## config.mk

```make
export PLATFORM = ihp-sg13g2
export DESIGN_NAME = cpu_datapath
export DESIGN_NICKNAME = d
export VERILOG_FILES = /design/src/rtl/cpu_pkg.sv /design/src/rtl/cpu_regfile.sv /design/src/rtl/cpu_datapath.sv
export SDC_FILE = /design/constraint.sdc
export NUM_CORES = 1
export LEC_CHECK = 0
export BUFFER_PORTS_ARGS = -buffer_cell sg13g2_buf_2
export CORE_AREA = 20 20 194 197
export DETAILED_ROUTE_END_ITERATION = 16
export DIE_AREA = 0 0 214 217
export PLACE_DENSITY = 0.58
export SYNTH_ARGS = -nofsm -noshare
export SYNTH_HDL_FRONTEND = slang
export SYNTH_SLANG_ARGS = --single-unit
```

## constraint.sdc

```tcl
create_clock -name clk -period 4.2 [get_ports clk]
set_input_delay 0.21 -clock clk [delete_from_list [all_inputs] [get_ports clk]]
set_output_delay 0.21 -clock clk [all_outputs]
set_load 0.01 [all_outputs]
```

## src/rtl/cpu_pkg.sv

```systemverilog
// Shared definitions for the 16-bit, 4-register multi-cycle CPU.
// Widths, ALU op encodings and opcode constants used by both control and datapath.
package cpu_pkg;

    localparam int DATA_W   = 16;
    localparam int REG_AW   = 2;
    localparam int NUM_REGS = 1 << REG_AW;

    localparam logic ALU_ADD = 1'b0;
    localparam logic ALU_SUB = 1'b1;

    typedef enum logic [2:0] {
        OP_ADD   = 3'b000,
        OP_SUB   = 3'b001,
        OP_LOAD  = 3'b100,
        OP_STORE = 3'b101
    } opcode_e;

endpackage

```

## src/rtl/cpu_regfile.sv

```systemverilog
// Register file: two combinational read ports and one synchronous write port.
// All entries are ordinary writable registers, cleared by the asynchronous reset.
module cpu_regfile
    import cpu_pkg::*;
(
    input  logic              clk,
    input  logic              reset,
    input  logic [REG_AW-1:0] raddr_a_i,
    input  logic [REG_AW-1:0] raddr_b_i,
    output logic [DATA_W-1:0] rdata_a_o,
    output logic [DATA_W-1:0] rdata_b_o,
    input  logic              we_i,
    input  logic [REG_AW-1:0] waddr_i,
    input  logic [DATA_W-1:0] wdata_i
);

    logic [DATA_W-1:0] regs_q [NUM_REGS];

    // NOTE: the array is reset entry by entry, so it maps onto flops rather than a RAM;
    // that is what lets reset clear every register and abort any pending write-back.
    always_ff @(posedge clk or posedge reset) begin
        if (reset) begin
            for (int i = 0; i < NUM_REGS; i++) begin
                regs_q[i] <= '0;
            end
        end else if (we_i) begin
            regs_q[waddr_i] <= wdata_i;
        end
    end

    assign rdata_a_o = regs_q[raddr_a_i];
    assign rdata_b_o = regs_q[raddr_b_i];

endmodule

```

## src/rtl/cpu_datapath.sv

```systemverilog
// Multi-cycle datapath: register file, add/sub ALU, inter-state holding registers
// and the shared instruction/data memory port, driven by the control FSM's strobes.
module cpu_datapath
    import cpu_pkg::*;
(
    input  logic              clk,
    input  logic              reset,
    input  logic [REG_AW-1:0] rs1,
    input  logic [REG_AW-1:0] rs2,
    input  logic [REG_AW-1:0] rd,
    input  logic              alu_op,
    input  logic              immediate,
    input  logic [DATA_W-1:0] imm_in,
    input  logic              exec_strobe,
    input  logic              reg_we,
    input  logic              addr_sel,
    input  logic              mem_we,
    input  logic [DATA_W-1:0] pc_in,
    input  logic [DATA_W-1:0] mem_rdata,
    output logic [DATA_W-1:0] mem_addr,
    output logic [DATA_W-1:0] mem_wdata,
    output logic              mem_wen,
    output logic [DATA_W-1:0] alu_q,
    output logic              zero,
    output logic              carry,
    output logic              ovf,
    output logic              store_err
);

    logic [DATA_W-1:0] rf_a;
    logic [DATA_W-1:0] rf_b;
    logic [DATA_W-1:0] wb_data;

    logic [DATA_W-1:0] b_q;
    logic [DATA_W-1:0] mdr_q;
    logic [REG_AW-1:0] dst_q;
    logic              mem_q;
    logic              carry_q;
    logic              ovf_q;
    logic              store_err_q;

    logic [DATA_W-1:0] op_b;
    logic [DATA_W-1:0] b_eff;
    logic [DATA_W:0]   sum;
    logic [DATA_W-1:0] alu_d;
    logic              carry_d;
    logic              ovf_d;

    // Write-back reads only the latched dst_q/mem_q, so a new instruction can
    // be executing on the same edge without disturbing the previous result.
    assign wb_data = mem_q ? mdr_q : alu_q;

    cpu_regfile u_regfile (
        .clk       (clk),
        .reset     (reset),
        .raddr_a_i (rs1),
        .raddr_b_i (rs2),
        .rdata_a_o (rf_a),
        .rdata_b_o (rf_b),
        .we_i      (reg_we),
        .waddr_i   (dst_q),
        .wdata_i   (wb_data)
    );

    // Subtraction is A + ~B + 1, so carry-out means "no borrow" and the overflow
    // test uses the inverted operand as the effective B.
    // NOTE: every output of this block is assigned on every path, so no latch can form.
    always_comb begin
        op_b    = immediate ? imm_in : rf_b;
        b_eff   = (alu_op == ALU_SUB) ? ~op_b : op_b;
        sum     = {1'b0, rf_a} + {1'b0, b_eff} + {{DATA_W{1'b0}}, alu_op};
        alu_d   = sum[DATA_W-1:0];
        carry_d = sum[DATA_W];
        ovf_d   = (rf_a[DATA_W-1] == b_eff[DATA_W-1]) && (alu_d[DATA_W-1] != rf_a[DATA_W-1]);
    end

    // NOTE: non-blocking assignments keep every register sampling pre-edge values,
    // which the same-edge exec/write-back overlap depends on.
    always_ff @(posedge clk or posedge reset) begin
        if (reset) begin
            alu_q       <= '0;
            b_q         <= '0;
            mdr_q       <= '0;
            dst_q       <= '0;
            mem_q       <= 1'b0;
            carry_q     <= 1'b0;
            ovf_q       <= 1'b0;
            store_err_q <= 1'b0;
        end else begin
            if (exec_strobe) begin
                alu_q   <= alu_d;
                b_q     <= rf_b;
                dst_q   <= immediate ? rs2 : rd;
                mem_q   <= immediate;
                carry_q <= carry_d;
                ovf_q   <= ovf_d;
            end
            if (addr_sel && !mem_we) begin
                mdr_q <= mem_rdata;
            end
            if (mem_we && !addr_sel) begin
                store_err_q <= 1'b1;
            end
        end
    end

    assign mem_addr  = addr_sel ? alu_q : pc_in;
    assign mem_wdata = b_q;
    assign mem_wen   = mem_we & addr_sel;
    assign zero      = (alu_q == '0);
    assign carry     = carry_q;
    assign ovf       = ovf_q;
    assign store_err = store_err_q;

endmodule

```

Word-level counts from Yosys, hierarchy flattened
Index checks and enable logic that the tools add are counted.
{ "totals": {"inputBits": 62, "wordCells": 46, "reg_bits": 118, "out_inout_bits": 53} }
{ "op_classes": {"n_bitwise": 5, "mux": 14, "magnitude_cmp": 4, "n_addsub": 2, "n_reduce_logical": 7, "n_eq_ne": 2} }
{ "op_table": {"columns": ["operator", "count"], "rows": [
  ["2-to-1 mux 16 bit", 9],
  ["binary-select mux 16 bit (select 2 bit)", 2],
  ["bitwise mux 64 bit", 1],
  ["demux 16 bit (select 2 bit)", 1],
  ["adder 16 x 16 -> 17 bit", 1],
  ["adder 17 x 1 -> 17 bit", 1],
  ["logical NOT 16 bit", 1],
  ["inverter 16 bit", 1],
  ["greater-or-equal comparator 3 bit (second input constant)", 3],
  ["inverter 2 -> 3 bit", 3],
  ["logical AND 1 bit", 4],
  ["< comparator 3 x 1 -> 1 bit (second input constant)", 1],
  ["logical NOT 1 bit", 2],
  ["2-to-1 mux 2 bit", 1],
  ["AND 1 bit", 1],
  ["== test 1 bit", 1],
  ["inequality test 1 bit", 1]
]} }

Logic depth before layout (Yosys ltp)
Gate-level depths: netlist of the first run.
{ "depth": {"depth_word": 11, "ltp_mapped": 13, "depth_no_buf": 11} }

By module
Synthesis of the first run repeated with hierarchy kept, for this count alone.
{ "hier_totals": {"cells_unflattened": 585, "hier_area_um2": 12687.9} }
{ "by_module_without_submodules": {"columns": ["mod", "seq_area_each_um2", "n_inst", "area_per_inst_um2", "cells_each"], "rows": [
  ["cpu_datapath", 2645.4, 1, 6898.1, 404],
  ["cpu_regfile", 3135.3, 1, 5789.8, 181]
]} }

Least setup slack after synthesis of the first run
No wires, ideal clock.
{ "synth_timing": {"path_kind": "input -> register", "startpoint": "input port rs2[1]", "endpoint": "register carry_q (netlist: carry)", "required_ns": 4.072, "stages": 12, "path_slack_ns": 2.250, "path_buffers": 1, "arrival_time_ns": 1.822, "setup_time_ns": 0.128, "cell_sequence": "buf_16 mux2_1 xnor2_1 a221oi_1 xnor2_1 nor4_1 nor2_1 o21ai_1 a22oi_1 a21oi_2 a221oi_1 o21ai_1"} }
{ "synth_between": {"elab_chain_len": 9} }
{ "synth_rtl": {"columns": ["element", "line_no", "text"], "rows": [
  ["start: declaration", "cpu_datapath.sv:9", "input logic [REG_AW-1:0] rs2,"],
  ["inverter 2 -> 3 bit (implied by the code) *", "cpu_regfile.sv:32", "assign rdata_b_o = regs_q[raddr_b_i];"],
  ["binary-select mux 16 bit (select 2 bit) *", "cpu_regfile.sv:32", null],
  ["2-to-1 mux 16 bit (implied by the code) * (2 in series)", "cpu_regfile.sv:32", null],
  ["2-to-1 mux 16 bit *", "cpu_datapath.sv:69", "op_b = immediate ? imm_in : rf_b;"],
  ["inverter 16 bit", "cpu_datapath.sv:70", "b_eff = (alu_op == ALU_SUB) ? ~op_b : op_b;"],
  ["2-to-1 mux 16 bit *", "cpu_datapath.sv:70", null],
  ["adder 16 x 16 -> 17 bit *", "cpu_datapath.sv:71", "sum = {1'b0, rf_a} + {1'b0, b_eff} + {{DATA_W{1'b0}}, alu_op};"],
  ["adder 17 x 1 -> 17 bit *", "cpu_datapath.sv:71", null],
  ["end signal: assignment", "cpu_datapath.sv:95", "carry_q <= carry_d;"],
  ["end: declaration", "cpu_datapath.sv:38", "logic carry_q;"]
]} }
Mark *: on every way between the ends. The rest lies on a longest branch, timed or not. The select of a mux whose other input is x is not followed.
A chain may end at the register's enable or synchronous reset.

Worst setup path after layout of the first run
Ends and elaborated chain as after synthesis.

==> summary.txt, run 1 <==
Layout
  • Ant diodes: 0
  • Number of fill cells: 1714
  • Most frequent cells in the layout: dfrbpq_1, buf_2, mux2_1, a21oi_1, buf_1
  • Most common cell after layout, fill and taps aside: dfrbpq_1
  • Share of layout cells above drive strength 1: 19.9%
  • Fin nets: 883
  • Layout Cells excl Fill: 829
  • Area Overhead vs Synth: 21.9%
  • Register area: 0.00578 mm²
  • Final core occ: 48.9%
  • Multi-input gate area: 0.00586 mm²

Route
  • 1st-iter DRT viols: 234
  • DRT antenna net count: 0
  • Vias per inst: 6.34
  • DRC viols: 0
  • DRT Pass-1 Iters: 4
  • Vias after detailed routing: 5257
  • Wire per inst: 32.0 µm
  • Post-Route WL: 26500 µm

Run status
  • Outcome: finished, violations left
  • Failing checks: fanout limit

Global routing
  • First-pass GRT wire length: 40000 µm
  • GR Overflow Total: 0
  • Tot GR Track Use: 7.58%
  • Initial antenna violation count: 0
  • Largest net degree at the start of global routing: 17
  • Via count of the first global-routing pass: 5568

Critical path
  • Crit path kind: input port to flop
  • Critical path endpoint category: flop
  • Critical Path Stages: 13
  • Startpoint types: input port
  • Crit path buf inv count: 2
  • CP delay by family, top: compound AO/OA/AOI/OAI gates
  • Critical path fanouts, max: 8
  • Slowest CP cell: mux4_1
  • Crit path cell chain: buf_2 > buf_1 > mux4_1 > mux2_1 > xor2_1 > nor2_1 > a221oi_1 > nand2_1 > o21ai_1 > a22oi_1 > a21oi_2 > a221oi_1 > o21ai_1
  • CP required: 4.43 ns
  • Worst-case reg-to-reg path depth: 11
  • Data arrival, critical path: 2.58 ns
  • CP max stage delay: 0.33 ns

Synth
  • Syn Inst Count: 633
  • Post-Syn Nets: 695
  • Synth warnings: 1
  • Synth Cell Area: 0.0121 mm²
  • Post-Syn Area per Cell: 19.2 µm²
  • Number of synthesized register bits: 118
  • Post-synthesis cell type count: 31
  • Sequential area share after synthesis: 47.6%

Placed design
  • Detailed placer's ending HPWL: 21300 µm
  • Placed cell count: 770
  • Placer Congestion: 0.498
  • Number of I/O port buffers: 114

Clocking
  • CTS root buffer: buf_8
  • Cts hold-fix bufs: 0
  • TritonCTS clock tree: built
  • Clock Latency Late Sink: 0.36 ns
  • Number of gates resized after cts: 0
  • Clk slew on worst S/H paths: 0.02 ns
  • CTS sink cnt: 118
  • H-tree Lvls: 5
  • Max Root-Sink Buffers: 3
  • Setup bufs post-CTS: 0
  • Total CTS buffers: 49

Power
  • Pwr Total: 5.21 mW
  • Leakage power: 1070 nW
  • Worst VDD drop: 7.47 mV
  • PwrDens: 352 mW/mm²

Floorplanning
  • Die Width: 214 µm
  • # Taps: 0
  • Core region area: 0.0302 mm²
  • Initial core utilization: 40.2%
  • DIE AREA: 0.0464 mm²
  • # rows: 46
  • I/O pins: 115
  • Die span in y: 217 µm

Min path
  • Hold depth: 2
  • Worst Hold Class: input port to flop

Timing
  • Final period utilization: 55.8%
  • Pins over their fanout limit: 1
  • Relative slew slack: 85.2%
  • Final Slew Violations: 0
  • Fmax: 427 MHz
  • Fin. Hold Viols: 0
  • Fin Setup TNS: 0 ns
  • Worst Tran Pin Value: 0.371 ns
  • Final setup skew: 0.00355 ns
  • Setup-failing EPs final: 0
  • Min Tclk post-route: 2.34 ns
  • Unrepaired setup endpoints after global routing: no

Job
  • Max Cap Viol: 0
[layout make-up]
class	count	area share [%]
inverters	16	0.589
clock buffers	49	10.2
repair buffers	178	10.1
flip-flops and latches	118	39.1
multi-input cells	458	39.7
clock inverters	10	0.368
[per-layer routing]
layer	share of wire (%)	wire, µm	global-route usage (%)
Metal3	49	13000	13.5
Metal4	1.8	480	0.0376
Metal5	0.015	4	0
Metal2	49	13000	17.1
[metrics by stage]
step	worst slack [ns]	hold WS [ns]	area [µm²]
6_report	1.86	0.0352	14800
5_1_grt	1.71	0.00570	14800
4_1_cts	1.90	0.0138	14800
3_5_place_dp	1.51	0.282	13200
3_3_place_gp	1.60	0.273	13200
2_1_floorplan	1.76	0.272	12100
[kinds of logic (layout without fill, tap and decap cells)]
group                  Yosys count  after routing  synth area share, %
AO/OA/AOI/OAI                  132            132                 10.4
XOR/XNOR                        49             49                 5.86
buffers and inverters           57            253                 4.04
flip-flops                     118            118                 47.6
multiplexers                   106            106                 20.6
AND/OR/NAND/NOR                171            171                 11.5
[final timing paths]
check	slack (ns)	startpoint	to
max	1.86	rs2[1]	carry
min	0.04	mem_rdata[8]	mdr_q[8]
max reg2reg	1.87	u_regfile.regs_q[34]	carry
min reg2reg	0.29	store_err	store_err
max in group asynchronous	2.83	reset	u_regfile.regs_q[46]
min in group asynchronous	0.08	reset	mdr_q[11]
[registers in the layout, summed over array words and instances, names as in the netlist]
name,flops
alu_q,16
mdr_q,16
dst_q,2
mem_q,1
ovf,1
store_err,1
mem_wdata,16
u_regfile.regs_q,64
carry,1
[synthesized netlist by cell type]
library cell,count,area [µm²]
buf_4,1,14.5
buf_16,1,45.4
a221oi_1,5,72.6
xor2_1,21,305
and2_1,8,72.6
nand2_1,49,356
a22oi_1,5,54.2
buf_1,30,218
nand3b_1,1,12.7
buf_2,6,54.4
or4_1,1,14.5
a21oi_2,2,29.0
xnor2_1,28,406
nor3_1,5,45.4
a21o_1,4,50.8
and4_1,1,14.5
nand3_1,10,90.7
buf_8,3,70.8
nand4_1,1,10.9
and3_1,2,25.4
nor2_1,62,450
a21oi_1,70,635
nor2b_1,21,191
nor4_1,6,65.3
or3_1,2,25.4
inv_1,16,87.1
mux2_1,77,1400
o21ai_1,46,417
or2_1,2,18.1
mux4_1,29,1100
dfrbpq_1,118,5780
[power by group]
part	internal (mW)	switching, mW
logic	0.644	0.657
registers	2.07	0.256
clock network	1.13	0.445
total	3.85	1.36
Power figures use the tool's default switching activity.
==> run 2: changes to the inputs <==
Settings changed: PLACE_DENSITY 0.58 to 0.6.
Clock period 4.2 ns to 1.95 ns, I/O delays scaled along.
==> run 2 against run 1 <==
Net effect:
- flip-flop and latch count unchanged
- clock-buffer cell count unchanged
- critical endpoint unchanged
- power up 120%
- core utilization up 4.4 points
- global-route usage up 0.35 points
- the flow finishes with violations (fanout limit, setup timing)
- non-clock buffer count up 124
- first-iteration DRC count up 5.1%
- clock power up 120%
- largest cell class unchanged
==> summary.txt, run 2 (same netlist as run 1, synthesis figures left out) <==
Clocking
  • Clock Latency Late Sink: 0.36 ns (about the same)
  • CTS sink cnt: 118 (unchanged)
  • Total CTS buffers: 49 (unchanged)
  • H-tree Lvls: 5 (unchanged)
  • TritonCTS clock tree: built (unchanged)
  • Clk slew on worst S/H paths: 0.03 ns (was 0.02 ns)
  • CTS root buffer: buf_8 (unchanged)
  • Max Root-Sink Buffers: 3 (unchanged)

Layout
  • Register area: 0.00580 mm² (was 0.00578 mm²)
  • Cell area after layout: 0.0161 mm² (was 0.0148 mm²)
  • Share of layout cells above drive strength 1: 22.6% (was 19.9%)
  • Fin nets: 1007 (was 883)
  • Most common cell after layout, fill and taps aside: buf_1 (was dfrbpq_1)
  • Area Overhead vs Synth: 32.9% (was 21.9%)
  • Most frequent cells in the layout: buf_1, buf_2, dfrbpq_1, mux2_1, a21oi_1 (was dfrbpq_1, buf_2, mux2_1, a21oi_1, buf_1)
  • Number of fill cells: 1634 (was 1714)
  • Largest Register: u_regfile.regs_q (unchanged)
  • Number of flip-flops in the largest register: 64 (unchanged)
  • Multi-input gate area: 0.00594 mm² (was 0.00586 mm²)
  • Ant diodes: 0 (unchanged)
  • Layout Cells excl Fill: 953 (was 829)

Run status
  • Failing checks: fanout limit, setup timing (was fanout limit)
  • Outcome: finished, violations left (unchanged)

Route
  • 1st-iter DRT viols: 246 (was 234)
  • Post-Route WL: 28100 µm (was 26500 µm)
  • Wire per inst: 29.4 µm (was 32.0 µm)
  • DRC viols: 0 (unchanged)
  • Vias after detailed routing: 5808 (was 5257)
  • DRT antenna net count: 0 (unchanged)
  • DRT Pass-1 Iters: 4 (unchanged)
  • Vias per inst: 6.09 (was 6.34)

Critical path
  • CP delay by family, top: compound AO/OA/AOI/OAI gates (unchanged)
  • Startpoint types: flop (was input port)
  • Critical Path Stages: 13 (unchanged)
  • Crit path buf inv count: 2 (unchanged)
  • Critical path fanouts, max: 3 (was 8)
  • Worst-case reg-to-reg path depth: 13 (was 11)
  • Slowest CP cell: nand4_1 (was mux4_1)
  • Crit path from: u_regfile.regs_q[19] (was rs2[1])
  • CP max stage delay: 0.20 ns (was 0.33 ns)
  • Critical path endpoint category: flop (unchanged)
  • Crit path kind: flop to flop (was input port to flop)
  • CP required: 2.19 ns (was 4.43 ns)
  • Data arrival, critical path: 2.19 ns (was 2.58 ns)
  • RR Startpoint: u_regfile.regs_q[19] (was u_regfile.regs_q[34])
  • Crit path cell chain: mux2_2 > xnor2_1 > a221oi_1 > buf_2 > a22oi_1 > nand4_1 > nor2_2 > o21ai_1 > a22oi_1 > buf_1 > nand2_2 > a221oi_1 > o21ai_1 (was buf_2 > buf_1 > mux4_1 > mux2_1 > xor2_1 > nor2_1 > a221oi_1 > nand2_1 > o21ai_1 > a22oi_1 > a21oi_2 > a221oi_1 > o21ai_1)

Power
  • Reg power frac: 42.5% (was 44.7%)
  • Combinational power share: 28.2% (was 25.0%)
  • Worst VDD drop: 7.40 mV (was 7.47 mV)
  • Leakage power: 1010 nW (was 1070 nW)
  • Int Power: 8.62 mW (was 3.85 mW)
  • Clock share of power: 29.3% (was 30.3%)
  • PwrDens: 726 mW/mm² (was 352 mW/mm²)
  • Psw: 3.09 mW (was 1.36 mW)
  • Switching part of the total: 26.4% (was 26.1%)
  • Pwr Total: 11.7 mW (was 5.21 mW)

Timing
  • Unrepaired setup endpoints after global routing: yes (was no)
  • Pins over their fanout limit: 1 (unchanged)
  • Final period utilization: 100%
  • Worst Tran Pin Value: 0.676 ns (was 0.371 ns)
  • Min Tclk post-route: 1.95 ns
  • Final setup skew: 0.00721 ns (was 0.00355 ns)
  • Fmax: 512 MHz
  • Setup ws final: -0.00254 ns (was 1.86 ns)
  • Setup-failing EPs final: 1 (was 0)
  • Hold_ws: 0.00663 ns (was 0.0352 ns)
  • Fin. Hold Viols: 0 (unchanged)
  • Final Slew Violations: 0 (unchanged)
  • Relative slew slack: 73.1% (was 85.2%)
  • Fin Setup TNS: -0.00254 ns (was 0 ns)

Placed design
  • Number of I/O port buffers: 114 (unchanged)
  • Placer Congestion: 0.500 (was 0.498)
  • Placed cell count: 857 (was 770)
  • Placed cell area: 0.0140 mm² (was 0.0132 mm²)
  • Detailed placer's ending HPWL: 21400 µm (was 21300 µm)

Job
  • Max Cap Viol: 0 (unchanged)

Floorplanning
  • Initial core utilization: 40.2% (unchanged)
  • I/O pins: 115 (unchanged)
  • # rows: 46 (unchanged)
  • Core region area: 0.0302 mm² (unchanged)
  • Die Width: 214 µm (unchanged)
  • DIE AREA: 0.0464 mm² (unchanged)
  • Die span in y: 217 µm (unchanged)
  • # Taps: 0 (unchanged)

Min path
  • Hold depth: 3 (was 2)
  • Hold Path Origin: addr_sel (was mem_rdata[8])
  • Worst Hold Class: input port to flop (unchanged)

Global routing
  • GR Overflow Total: 0 (unchanged)
  • Tot GR Track Use: 7.94% (was 7.58%)
  • Via count of the first global-routing pass: 6117 (was 5568)
  • Initial antenna violation count: 0 (unchanged)
  • First-pass GRT wire length: 42600 µm (was 40000 µm)
  • Largest net degree at the start of global routing: 17 (unchanged)
==> run 2: cell count changes in the layout (fill, tap and decap cells not counted), sizes merged <==
cell,previous run,this run
buf,227,331
dlygate4sd3,0,20
==> run 2: per-layer routing <==
metal   GRT usage, %  routed length (µm)  vias to the layer above  part of all wire, %
Metal5             0                   0                        -                    0
Metal2          18.4               14000                     2696                   50
Metal4       0.00939                 500                        0                  1.8
Metal1             -                   -                     3001                    -
Metal3          13.8               13500                      111                   48
==> run 2: path summary, 6_finish.rpt <==
| kind | endpoint | slack, ns |
|---|---|---|
| hold reg to reg | store_err | 0.28 |
| min in group asynchronous | u_regfile.regs_q[30] | 0.39 |
| setup reg to reg | carry | -0.003 |
| max in group asynchronous | u_regfile.regs_q[56] | 0.91 |
| hold / removal | store_err | 0.007 |
| setup / recovery | carry | -0.003 |
==> run 2: cell type report <==
class | instances | share of cell area, %
clock buffers | 49 | 9.33
flip-flops and latches | 118 | 35.9
multi-input cells | 458 | 36.8
inverters | 16 | 0.551
clock inverters | 10 | 0.337
repair buffers | 302 | 17.0
==> run 2: timing repair <==
item,4_1_cts,5_1_grt
hold endpoints to repair,25,0
gates resized for setup,3,25
hold buffers,20,0
endpoints found under the setup margin,7,13
pin swaps,5,30
setup buffers,2,16
==> run 2: power by group through the flow <==
stage          Combinational [mW]  Clock (mW)  Sequential [mW]
6_report                     3.30        3.43             4.98
5_1_grt                      3.63        3.57             5.07
4_1_cts                      3.16        3.44             4.97
3_5_place_dp                 3.09           0             4.99
3_3_place_gp                 3.03           0             4.95
2_1_floorplan                1.95           0             4.85
==> run 2: metrics by stage <==
step | utilization (%) | worst slack (ns)
after floorplan | - | 0.112
after global placement | 46.4 | -0.131
after detailed placement | 46.4 | -0.142
after CTS | 52.7 | 0.0143
after global routing | 53.4 | -0.140
final | 53.4 | -0.00254
==> run 2: tightest hold or removal path: stages <==
cell	delay, ns
buf_2	0.08
inv_1	0.05
a21o_1	0.11
